--- src/rtl/alu_pkg.sv ---
// Shared opcode, width and flag definitions for the ALU op sequencer.
package alu_pkg;

  localparam int OPC_W      = 4;
  localparam int SHIFT_W    = 5;
  localparam int TAG_W      = 4;
  localparam int FLAGS_W    = 3;
  localparam int FLAG_CARRY = 2;
  localparam int FLAG_ZERO  = 1;
  localparam int FLAG_SIGN  = 0;

  typedef logic [OPC_W-1:0] opcode_t;

  localparam opcode_t OP_ADD   = 4'd0;
  localparam opcode_t OP_SUB   = 4'd1;
  localparam opcode_t OP_MUL   = 4'd2;
  localparam opcode_t OP_MIN   = 4'd3;
  localparam opcode_t OP_SEQ   = 4'd4;
  localparam opcode_t OP_PASSB = 4'd5;
  localparam opcode_t OP_SRL   = 4'd6;
  localparam opcode_t OP_SRA   = 4'd7;
  localparam opcode_t OP_SNE   = 4'd8;
  localparam opcode_t OP_MAX   = 4'd9;
  localparam opcode_t OP_NOR   = 4'd10;

  // One stage of the issue-tracking pipe that shadows the external ALU.
  typedef struct packed {
    logic               valid;
    logic [TAG_W-1:0]   tag;
    opcode_t            op;
  } trk_t;

  function automatic logic is_arith(input opcode_t op);
    return (op == OP_ADD) || (op == OP_SUB);
  endfunction

endpackage

--- src/rtl/alu_op_sequencer_if.sv ---
// Request, ALU-drive and response signals of the ALU op sequencer; the
// sequencer takes the slave view, its environment the master view.
interface alu_op_sequencer_if #(parameter int WIDTH = 16);
  import alu_pkg::*;

  logic                 req_valid;
  logic                 req_ready;
  opcode_t              req_opcode;
  logic [WIDTH-1:0]     req_a;
  logic [WIDTH-1:0]     req_b;
  logic [SHIFT_W-1:0]   req_shift;
  logic [TAG_W-1:0]     req_tag;

  opcode_t              alu_opcode;
  logic [WIDTH-1:0]     alu_input1;
  logic [WIDTH-1:0]     alu_input2;
  logic [SHIFT_W-1:0]   alu_shiftValue;
  logic [WIDTH-1:0]     alu_result;
  logic                 alu_carry;
  logic                 alu_zero;
  logic                 alu_sign;

  logic                 rsp_valid;
  logic                 rsp_ready;
  logic [WIDTH-1:0]     rsp_result;
  logic [FLAGS_W-1:0]   rsp_flags;
  logic [TAG_W-1:0]     rsp_tag;

  modport slave (
    input  req_valid, req_opcode, req_a, req_b, req_shift, req_tag,
    output req_ready,
    output alu_opcode, alu_input1, alu_input2, alu_shiftValue,
    input  alu_result, alu_carry, alu_zero, alu_sign,
    output rsp_valid, rsp_result, rsp_flags, rsp_tag,
    input  rsp_ready
  );

  modport master (
    output req_valid, req_opcode, req_a, req_b, req_shift, req_tag,
    input  req_ready,
    input  alu_opcode, alu_input1, alu_input2, alu_shiftValue,
    output alu_result, alu_carry, alu_zero, alu_sign,
    input  rsp_valid, rsp_result, rsp_flags, rsp_tag,
    output rsp_ready
  );

endinterface

--- src/rtl/alu_seq_fifo.sv ---
// Synchronous show-ahead response FIFO; head entry is visible on o_rdata
// whenever the FIFO is non-empty, and push+pop in one cycle keeps the count.
module alu_seq_fifo #(
  parameter int DW    = 8,
  parameter int DEPTH = 4,
  parameter int CNT_W = $clog2(DEPTH + 1)
) (
  input  logic             clk,
  input  logic             rst,
  input  logic             i_push,
  input  logic [DW-1:0]    i_wdata,
  input  logic             i_pop,
  output logic [DW-1:0]    o_rdata,
  output logic             o_empty,
  output logic [CNT_W-1:0] o_count
);

  localparam int PTR_W = (DEPTH > 1) ? $clog2(DEPTH) : 1;

  logic [DW-1:0]    r_mem [DEPTH];
  logic [PTR_W-1:0] r_wr_ptr;
  logic [PTR_W-1:0] r_rd_ptr;
  logic [CNT_W-1:0] r_count;
  logic             w_push;
  logic             w_pop;

  function automatic logic [PTR_W-1:0] ptr_next(input logic [PTR_W-1:0] p);
    return (p == PTR_W'(DEPTH - 1)) ? PTR_W'(0) : p + PTR_W'(1);
  endfunction

  assign w_pop  = i_pop && (r_count != CNT_W'(0));
  // A pop in the same cycle frees the slot being written when full.
  assign w_push = i_push && ((r_count != CNT_W'(DEPTH)) || w_pop);

  always_ff @(posedge clk) begin
    if (rst) begin
      r_wr_ptr <= PTR_W'(0);
      r_rd_ptr <= PTR_W'(0);
      r_count  <= CNT_W'(0);
      for (int i = 0; i < DEPTH; i++) r_mem[i] <= DW'(0);
    end else begin
      if (w_push) begin
        r_mem[r_wr_ptr] <= i_wdata;
        r_wr_ptr        <= ptr_next(r_wr_ptr);
      end
      if (w_pop) r_rd_ptr <= ptr_next(r_rd_ptr);
      case ({w_push, w_pop})
        2'b10:   r_count <= r_count + CNT_W'(1);
        2'b01:   r_count <= r_count - CNT_W'(1);
        default: r_count <= r_count;
      endcase
    end
  end

  assign o_rdata = r_mem[r_rd_ptr];
  assign o_empty = (r_count == CNT_W'(0));
  assign o_count = r_count;

endmodule

--- src/rtl/alu_op_sequencer.sv ---
// Issues requests into an external ALU_LAT-cycle pipelined ALU and returns
// results in order through a credit-protected FIFO. ALU_SEQ_LOCAL_FLAGS_EN
// recomputes the response flags locally instead of passing the ALU's through.
module alu_op_sequencer
  import alu_pkg::*;
#(
  parameter int WIDTH      = 16,
  parameter int ALU_LAT    = 2,
  parameter int FIFO_DEPTH = 4
) (
  input  logic               clk,
  input  logic               rst,
  alu_op_sequencer_if.slave  bus
);

  localparam int CNT_W   = $clog2(FIFO_DEPTH + 1);
  localparam int USED_W  = $clog2(FIFO_DEPTH + ALU_LAT + 2) + 1;
  localparam int ENTRY_W = TAG_W + FLAGS_W + WIDTH;

  logic               w_accept;
  logic               w_capture;
  logic               w_pop;
  logic               w_fifo_empty;
  logic [CNT_W-1:0]   w_fifo_count;
  logic [USED_W-1:0]  w_used;
  logic [FLAGS_W-1:0] w_flags;
  logic [ENTRY_W-1:0] w_wdata;
  logic [ENTRY_W-1:0] w_rdata;

  logic               r_iss_valid;
  logic [TAG_W-1:0]   r_iss_tag;
  opcode_t            r_alu_opcode;
  logic [WIDTH-1:0]   r_alu_input1;
  logic [WIDTH-1:0]   r_alu_input2;
  logic [SHIFT_W-1:0] r_alu_shift;
  trk_t               r_trk [ALU_LAT];

  assign w_accept = bus.req_valid && bus.req_ready;

  // Every op between the issue register and the FIFO output holds a credit.
  always_comb begin
    w_used = USED_W'(w_fifo_count) + USED_W'(r_iss_valid);
    for (int i = 0; i < ALU_LAT; i++) w_used = w_used + USED_W'(r_trk[i].valid);
  end

  assign bus.req_ready = !rst && (w_used < USED_W'(FIFO_DEPTH));

  always_ff @(posedge clk) begin
    if (rst || !w_accept) begin
      r_iss_valid  <= 1'b0;
      r_iss_tag    <= TAG_W'(0);
      r_alu_opcode <= OP_PASSB;
      r_alu_input1 <= WIDTH'(0);
      r_alu_input2 <= WIDTH'(0);
      r_alu_shift  <= SHIFT_W'(0);
    end else begin
      r_iss_valid  <= 1'b1;
      r_iss_tag    <= bus.req_tag;
      r_alu_opcode <= bus.req_opcode;
      r_alu_input1 <= bus.req_a;
      r_alu_input2 <= bus.req_b;
      r_alu_shift  <= bus.req_shift;
    end
  end

  always_ff @(posedge clk) begin
    if (rst) begin
      for (int i = 0; i < ALU_LAT; i++) r_trk[i] <= '0;
    end else begin
      r_trk[0] <= trk_t'{valid: r_iss_valid, tag: r_iss_tag, op: r_alu_opcode};
      for (int i = 1; i < ALU_LAT; i++) r_trk[i] <= r_trk[i-1];
    end
  end

  assign w_capture = r_trk[ALU_LAT-1].valid;

  always_comb begin
    w_flags = FLAGS_W'(0);
`ifdef ALU_SEQ_LOCAL_FLAGS_EN
    w_flags[FLAG_CARRY] = is_arith(r_trk[ALU_LAT-1].op) ? bus.alu_carry : 1'b0;
    w_flags[FLAG_ZERO]  = (bus.alu_result == WIDTH'(0));
    w_flags[FLAG_SIGN]  = bus.alu_result[WIDTH-1];
`else
    w_flags[FLAG_CARRY] = bus.alu_carry;
    w_flags[FLAG_ZERO]  = bus.alu_zero;
    w_flags[FLAG_SIGN]  = bus.alu_sign;
`endif
  end

  assign w_wdata = {r_trk[ALU_LAT-1].tag, w_flags, bus.alu_result};
  assign w_pop   = !w_fifo_empty && bus.rsp_ready;

  alu_seq_fifo #(
    .DW    (ENTRY_W),
    .DEPTH (FIFO_DEPTH),
    .CNT_W (CNT_W)
  ) u_rsp_fifo (
    .clk     (clk),
    .rst     (rst),
    .i_push  (w_capture),
    .i_wdata (w_wdata),
    .i_pop   (w_pop),
    .o_rdata (w_rdata),
    .o_empty (w_fifo_empty),
    .o_count (w_fifo_count)
  );

  assign bus.alu_opcode     = r_alu_opcode;
  assign bus.alu_input1     = r_alu_input1;
  assign bus.alu_input2     = r_alu_input2;
  assign bus.alu_shiftValue = r_alu_shift;
  assign bus.rsp_valid      = !w_fifo_empty;
  assign {bus.rsp_tag, bus.rsp_flags, bus.rsp_result} = w_rdata;

endmodule
--- src/flat_wrapper.sv ---
// flat-port wrapper written by rule: the top's interface ports become plain ports
module alu_op_sequencer_flat import alu_pkg::*;
#(
  parameter int WIDTH      = 16,
  parameter int ALU_LAT    = 2,
  parameter int FIFO_DEPTH = 4
)
  (clk, rst, bus_req_valid, bus_req_opcode, bus_req_a, bus_req_b, bus_req_shift, bus_req_tag, bus_req_ready, bus_alu_opcode, bus_alu_input1, bus_alu_input2, bus_alu_shiftValue, bus_alu_result, bus_alu_carry, bus_alu_zero, bus_alu_sign, bus_rsp_valid, bus_rsp_result, bus_rsp_flags, bus_rsp_tag, bus_rsp_ready);
  alu_op_sequencer_if #(.WIDTH(WIDTH)) bus_i ();
  input  logic clk;
  input  logic rst;
  input wire logic [$bits(bus_i.req_valid)-1:0] bus_req_valid;
  input wire logic [$bits(bus_i.req_opcode)-1:0] bus_req_opcode;
  input wire logic [$bits(bus_i.req_a)-1:0] bus_req_a;
  input wire logic [$bits(bus_i.req_b)-1:0] bus_req_b;
  input wire logic [$bits(bus_i.req_shift)-1:0] bus_req_shift;
  input wire logic [$bits(bus_i.req_tag)-1:0] bus_req_tag;
  output wire logic [$bits(bus_i.req_ready)-1:0] bus_req_ready;
  output wire logic [$bits(bus_i.alu_opcode)-1:0] bus_alu_opcode;
  output wire logic [$bits(bus_i.alu_input1)-1:0] bus_alu_input1;
  output wire logic [$bits(bus_i.alu_input2)-1:0] bus_alu_input2;
  output wire logic [$bits(bus_i.alu_shiftValue)-1:0] bus_alu_shiftValue;
  input wire logic [$bits(bus_i.alu_result)-1:0] bus_alu_result;
  input wire logic [$bits(bus_i.alu_carry)-1:0] bus_alu_carry;
  input wire logic [$bits(bus_i.alu_zero)-1:0] bus_alu_zero;
  input wire logic [$bits(bus_i.alu_sign)-1:0] bus_alu_sign;
  output wire logic [$bits(bus_i.rsp_valid)-1:0] bus_rsp_valid;
  output wire logic [$bits(bus_i.rsp_result)-1:0] bus_rsp_result;
  output wire logic [$bits(bus_i.rsp_flags)-1:0] bus_rsp_flags;
  output wire logic [$bits(bus_i.rsp_tag)-1:0] bus_rsp_tag;
  input wire logic [$bits(bus_i.rsp_ready)-1:0] bus_rsp_ready;
  assign bus_i.req_valid = bus_req_valid;
  assign bus_i.req_opcode = bus_req_opcode;
  assign bus_i.req_a = bus_req_a;
  assign bus_i.req_b = bus_req_b;
  assign bus_i.req_shift = bus_req_shift;
  assign bus_i.req_tag = bus_req_tag;
  assign bus_req_ready = bus_i.req_ready;
  assign bus_alu_opcode = bus_i.alu_opcode;
  assign bus_alu_input1 = bus_i.alu_input1;
  assign bus_alu_input2 = bus_i.alu_input2;
  assign bus_alu_shiftValue = bus_i.alu_shiftValue;
  assign bus_i.alu_result = bus_alu_result;
  assign bus_i.alu_carry = bus_alu_carry;
  assign bus_i.alu_zero = bus_alu_zero;
  assign bus_i.alu_sign = bus_alu_sign;
  assign bus_rsp_valid = bus_i.rsp_valid;
  assign bus_rsp_result = bus_i.rsp_result;
  assign bus_rsp_flags = bus_i.rsp_flags;
  assign bus_rsp_tag = bus_i.rsp_tag;
  assign bus_i.rsp_ready = bus_rsp_ready;
  alu_op_sequencer #(.WIDTH(WIDTH), .ALU_LAT(ALU_LAT), .FIFO_DEPTH(FIFO_DEPTH)) u_core (.clk(clk), .rst(rst), .bus(bus_i));
endmodule
--- config.mk ---
export PLATFORM = ihp-sg13g2
export DESIGN_NAME = alu_op_sequencer_flat
export DESIGN_NICKNAME = d
export VERILOG_FILES = /design/src/rtl/alu_pkg.sv /design/src/rtl/alu_op_sequencer_if.sv /design/src/rtl/alu_seq_fifo.sv /design/src/rtl/alu_op_sequencer.sv /design/src/flat_wrapper.sv
export SDC_FILE = /design/constraint.sdc
export NUM_CORES = 1
export LEC_CHECK = 0
export BUFFER_PORTS_ARGS = -buffer_cell sg13g2_buf_2
export CORE_MARGIN = 22
export CORE_UTILIZATION = 55
export DETAILED_ROUTE_END_ITERATION = 12
export PLACE_DENSITY_LB_ADDON = 0.12
export SYNTH_ARGS = -nofsm -noshare
export SYNTH_HDL_FRONTEND = slang
export SYNTH_SLANG_ARGS = --single-unit
--- constraint.sdc ---
create_clock -name clk -period 1.76 [get_ports clk]
set_clock_uncertainty 0.2 [all_clocks]
set_input_delay 0.176 -clock clk [delete_from_list [all_inputs] [get_ports clk]]
set_output_delay 0.176 -clock clk [all_outputs]
set_load 0.02 [all_outputs]
==> impl_metrics.ini <==
[synth]
combinational_family_with_the_most_area_after_synthesis = simple AND/OR/NAND/NOR gates
synthXorXnorAreaFrac_pct = 0.460
synth-compound-area-share_pct = 6.40
ys_seq_elements = 157
postSynthAreaPerCell_sq_um = 20.4
yosys_most_used_dff = sg13g2_dfrbpq_1
post_synth_and_or_nand_nor_area_fraction_pct = 17.9
post_synth_num_cell_types = 33
yosys_warnings = 1
synthMuxAreaShare_pct = 10.3
postSynthCellCount = 619
cell_area_synth_sq_um = 12600
ys_seq_area_share_pct = 61.0

[sta]
timing.fmax_ghz = 0.600
timing.setup.tns_ns = 0
timing.slew.headroom_pct = 89.0
min_period_over_period_pct = 94.7
maxSlewViolCount = 0
time_the_final_worst_path_needs_with_i_o_delays_and_setup_ns = 1.67
rsz0062_at_grt = false
drv_fanout = 1
finalHoldViolations = 0
final_setup_violation_count = 0
worstMarginPinSlew_ns = 0.275
worst_hold_slack_ns = 0.0551

[pwr]
power.sequential.fraction_pct = 53.4
ir_worst_vdd_mv = 7.94
share_comb_of_total_power_pct = 4.4
power_frac_clock_pct = 42.2
sw_frac_of_total_pct = 15.1
switching_power_w = 0.00139
power_density_nw_per_um2 = 522
power_leakage_nw = 440
internal_power_consumption_w = 0.00781

[setup_path]
crit_path_end_kind = output port
critPathRequiredTime_ns = 1.38
timing.reg2reg.worst_path_depth = 6
timing.setup.critical_path_class = reg -> out
timing.critical_path.from_type = register
worstPathMaxFanout = 5
regToRegEndpoint = u_core.bus.alu_input1[7]
crit-reg2reg-launch = u_core.r_trk[0][17]
reg2reg_setup_slack_ns = 0.16
cp.arrival_ns = 1.29

[detailed_routing]
dr_total_vias = 5456
route.final.wire_length_um = 26500
wl_metal4_um = 461
drc = 0
detail_route.wirelength.metal2_um = 14600
violation_count_after_the_first_detailed_routing_iteration = 296
detail-route-antenna-nets = 0
metal3RoutedLength_um = 11400
wl_cell_um = 25.4
via_per_inst = 5.23
first_pass_iters = 4

[floorplan]
floorplan.tapcells = 0
dieWidth_um = 195
initial_core_util_pct = 56.6
floorplan.die.height_um = 195
design.die.area_sq_um = 38200
placement_rows = 39
core-area_sq_um = 22300
io_pins = 134

[placement]
hpwlAfterDp_um = 18300
place_area_sq_um = 14900
place.gp.congestion = 0.602
quantity_of_i_o_buffers_inserted_on_ports = 133

[finish]
flow.area_growth_from_synthesis_pct = 39.6
design_area_sq_um = 17600
final_net_count = 1110
num_antenna_cells = 0
share_of_cells_above_drive_strength_1_pct = 18.7
layout.cells.most_common_list = 157 x sg13g2_dfrbpq_1, 157 x sg13g2_tiehi, 142 x sg13g2_buf_2

[global_route]
number_of_global_route_vias_before_repair = 5846
grt_first_pass_wirelength_um = 41000
number_of_antenna_violations_at_the_first_check_in_global_routing = 0
grt_max_degree = 17
gr-total-overflow = 0
grt_util_all_layers_pct = 9.33

[clocking]
clkLatencyLatePin_ns = 0.37
cts_tree = built
ctsResizeCount = 0
clock_sinks = 157
clk_transition_reported_paths_ns = 0.02
clk_root_buffer_cell = sg13g2_buf_8
cts_buffers = 49
htree_num_levels = 5
clock_path_buffers = 3

[worst_hold_path]
worst_hold_startpoint = u_core.r_trk[0][5]
hold_class = reg -> reg
whs_path_depth = 1
min_to = u_core.r_trk[0][14]

[job]
timing.max_cap.violations = 0

[status]
outcome = finished with violations
failing_checks = max-fanout violations
-- stage by stage --
step / total power, W / util [%] / setup slack (ns) / instances
6_report: 0.00920 / 79.0 / 0.0930 / 1043
5_1_grt: 0.00942 / 79.0 / 0.0127 / 1043
4_1_cts: 0.00920 / 79.0 / 0.0581 / 1043
2_1_floorplan: 0.00512 / - / 0.392 / 775
3_5_place_dp: 0.00525 / 67.0 / 0.259 / 921
3_3_place_gp: 0.00524 / 67.0 / 0.319 / 921
-- cell families after synthesis --
| kind of cell | Yosys count |
|---|---|
| other | 1 |
| AND/OR/NAND/NOR | 273 |
| AO/OA/AOI/OAI | 86 |
| buffers and inverters | 52 |
| multiplexers | 46 |
| flip-flops | 157 |
| XOR/XNOR | 4 |
-- state kept, by name (all words and copies together), names as in the netlist, named ones only --
signal                      flops
u_core.bus.alu_opcode           4
u_core.r_trk                   10
u_core.r_iss_valid              1
u_core.bus.alu_shiftValue       5
u_core.u_rsp_fifo.r_wr_ptr      2
u_core.u_rsp_fifo.r_rd_ptr      2
u_core.u_rsp_fifo.o_count       3
u_core.r_iss_tag                4
u_core.u_rsp_fifo.r_mem        92
u_core.bus.alu_input1          16
u_core.bus.alu_input2          16
-- worst max-delay path by stage --
stage,from,end,slack [ns],depth (start not counted)
floorplan,u_core.u_rsp_fifo.o_count[2],u_core.u_rsp_fifo.r_mem[0][10],0.39,7
global placement,u_core.u_rsp_fifo.o_count[2],u_core.u_rsp_fifo.r_mem[3][6],0.32,5
detailed placement,u_core.u_rsp_fifo.o_count[2],u_core.u_rsp_fifo.r_mem[3][8],0.26,5
CTS,register,bus_rsp_tag[3],0.06,3
global route,register,bus_rsp_flags[1],0.01,3
finish,register,bus_rsp_tag[3],0.09,3
-- synthesized netlist by cell type, types with 2 or more instances --
cell type	n	share of area [%]
sg13g2_a21o_1	4	0.40
sg13g2_a21oi_1	77	5.5
sg13g2_and2_1	46	3.3
sg13g2_and4_1	3	0.35
sg13g2_buf_1	24	1.4
sg13g2_buf_2	18	1.3
sg13g2_buf_4	3	0.35
sg13g2_buf_8	4	0.75
sg13g2_dfrbpq_1	157	61
sg13g2_inv_1	3	0.13
sg13g2_mux2_1	23	3.3
sg13g2_mux4_1	23	6.9
sg13g2_nand2_1	141	8.1
sg13g2_nand2b_1	3	0.22
sg13g2_nand3_1	5	0.36
sg13g2_nand3b_1	3	0.30
sg13g2_nor2_1	6	0.35
sg13g2_nor2b_1	57	4.1
sg13g2_nor4_1	2	0.17
sg13g2_o21ai_1	2	0.14
sg13g2_xnor2_1	2	0.23
sg13g2_xor2_1	2	0.23
-- power groups by stage --
stage	Sequential (W)	Combinational (W)	Clock [W]
after floorplan	0.00497	0.000154	0
after global placement	0.00495	0.000290	0
after global routing	0.00491	0.000439	0.00407
after CTS	0.00491	0.000389	0.00390
after detailed placement	0.00495	0.000295	0
final	0.00491	0.000406	0.00388
-- cell type report --
| type | instances | area (sq um) |
|---|---|---|
| Clock inverter | 3 | 16.3 |
| Fill cell | 816 | 4690 |
| Timing Repair Buffer | 265 | 2820 |
| Sequential cell | 157 | 7690 |
| Clock buffer | 49 | 1500 |
| Inverter | 3 | 16.3 |
| Tie cell | 157 | 1140 |
| Multi-Input combinational cell | 409 | 4420 |
-- critical path: stages, from the launching register on --
cell and delay [ns]:
sg13g2_dfrbpq_1 0.27, sg13g2_buf_1 0.25, sg13g2_mux4_1 0.30, sg13g2_buf_2 0.11
-- what timing repair did --
item / CTS / global route
setup endpoints to repair: 0 / 0
endpoints found under the hold margin: 133 / 0
setup buffers: 0 / 0
hold buffers: 70 / 0
-- per-layer routing --
layer   up-vias  part of all wire (%)  track usage [%]
Metal5        -                     0                0
Metal4        0                   1.7                0
Metal3      105                    43             14.4
Metal2     2458                    55             24.0
Metal1     2893                     -                -
No activity file was read; power rests on OpenSTA's default activity.
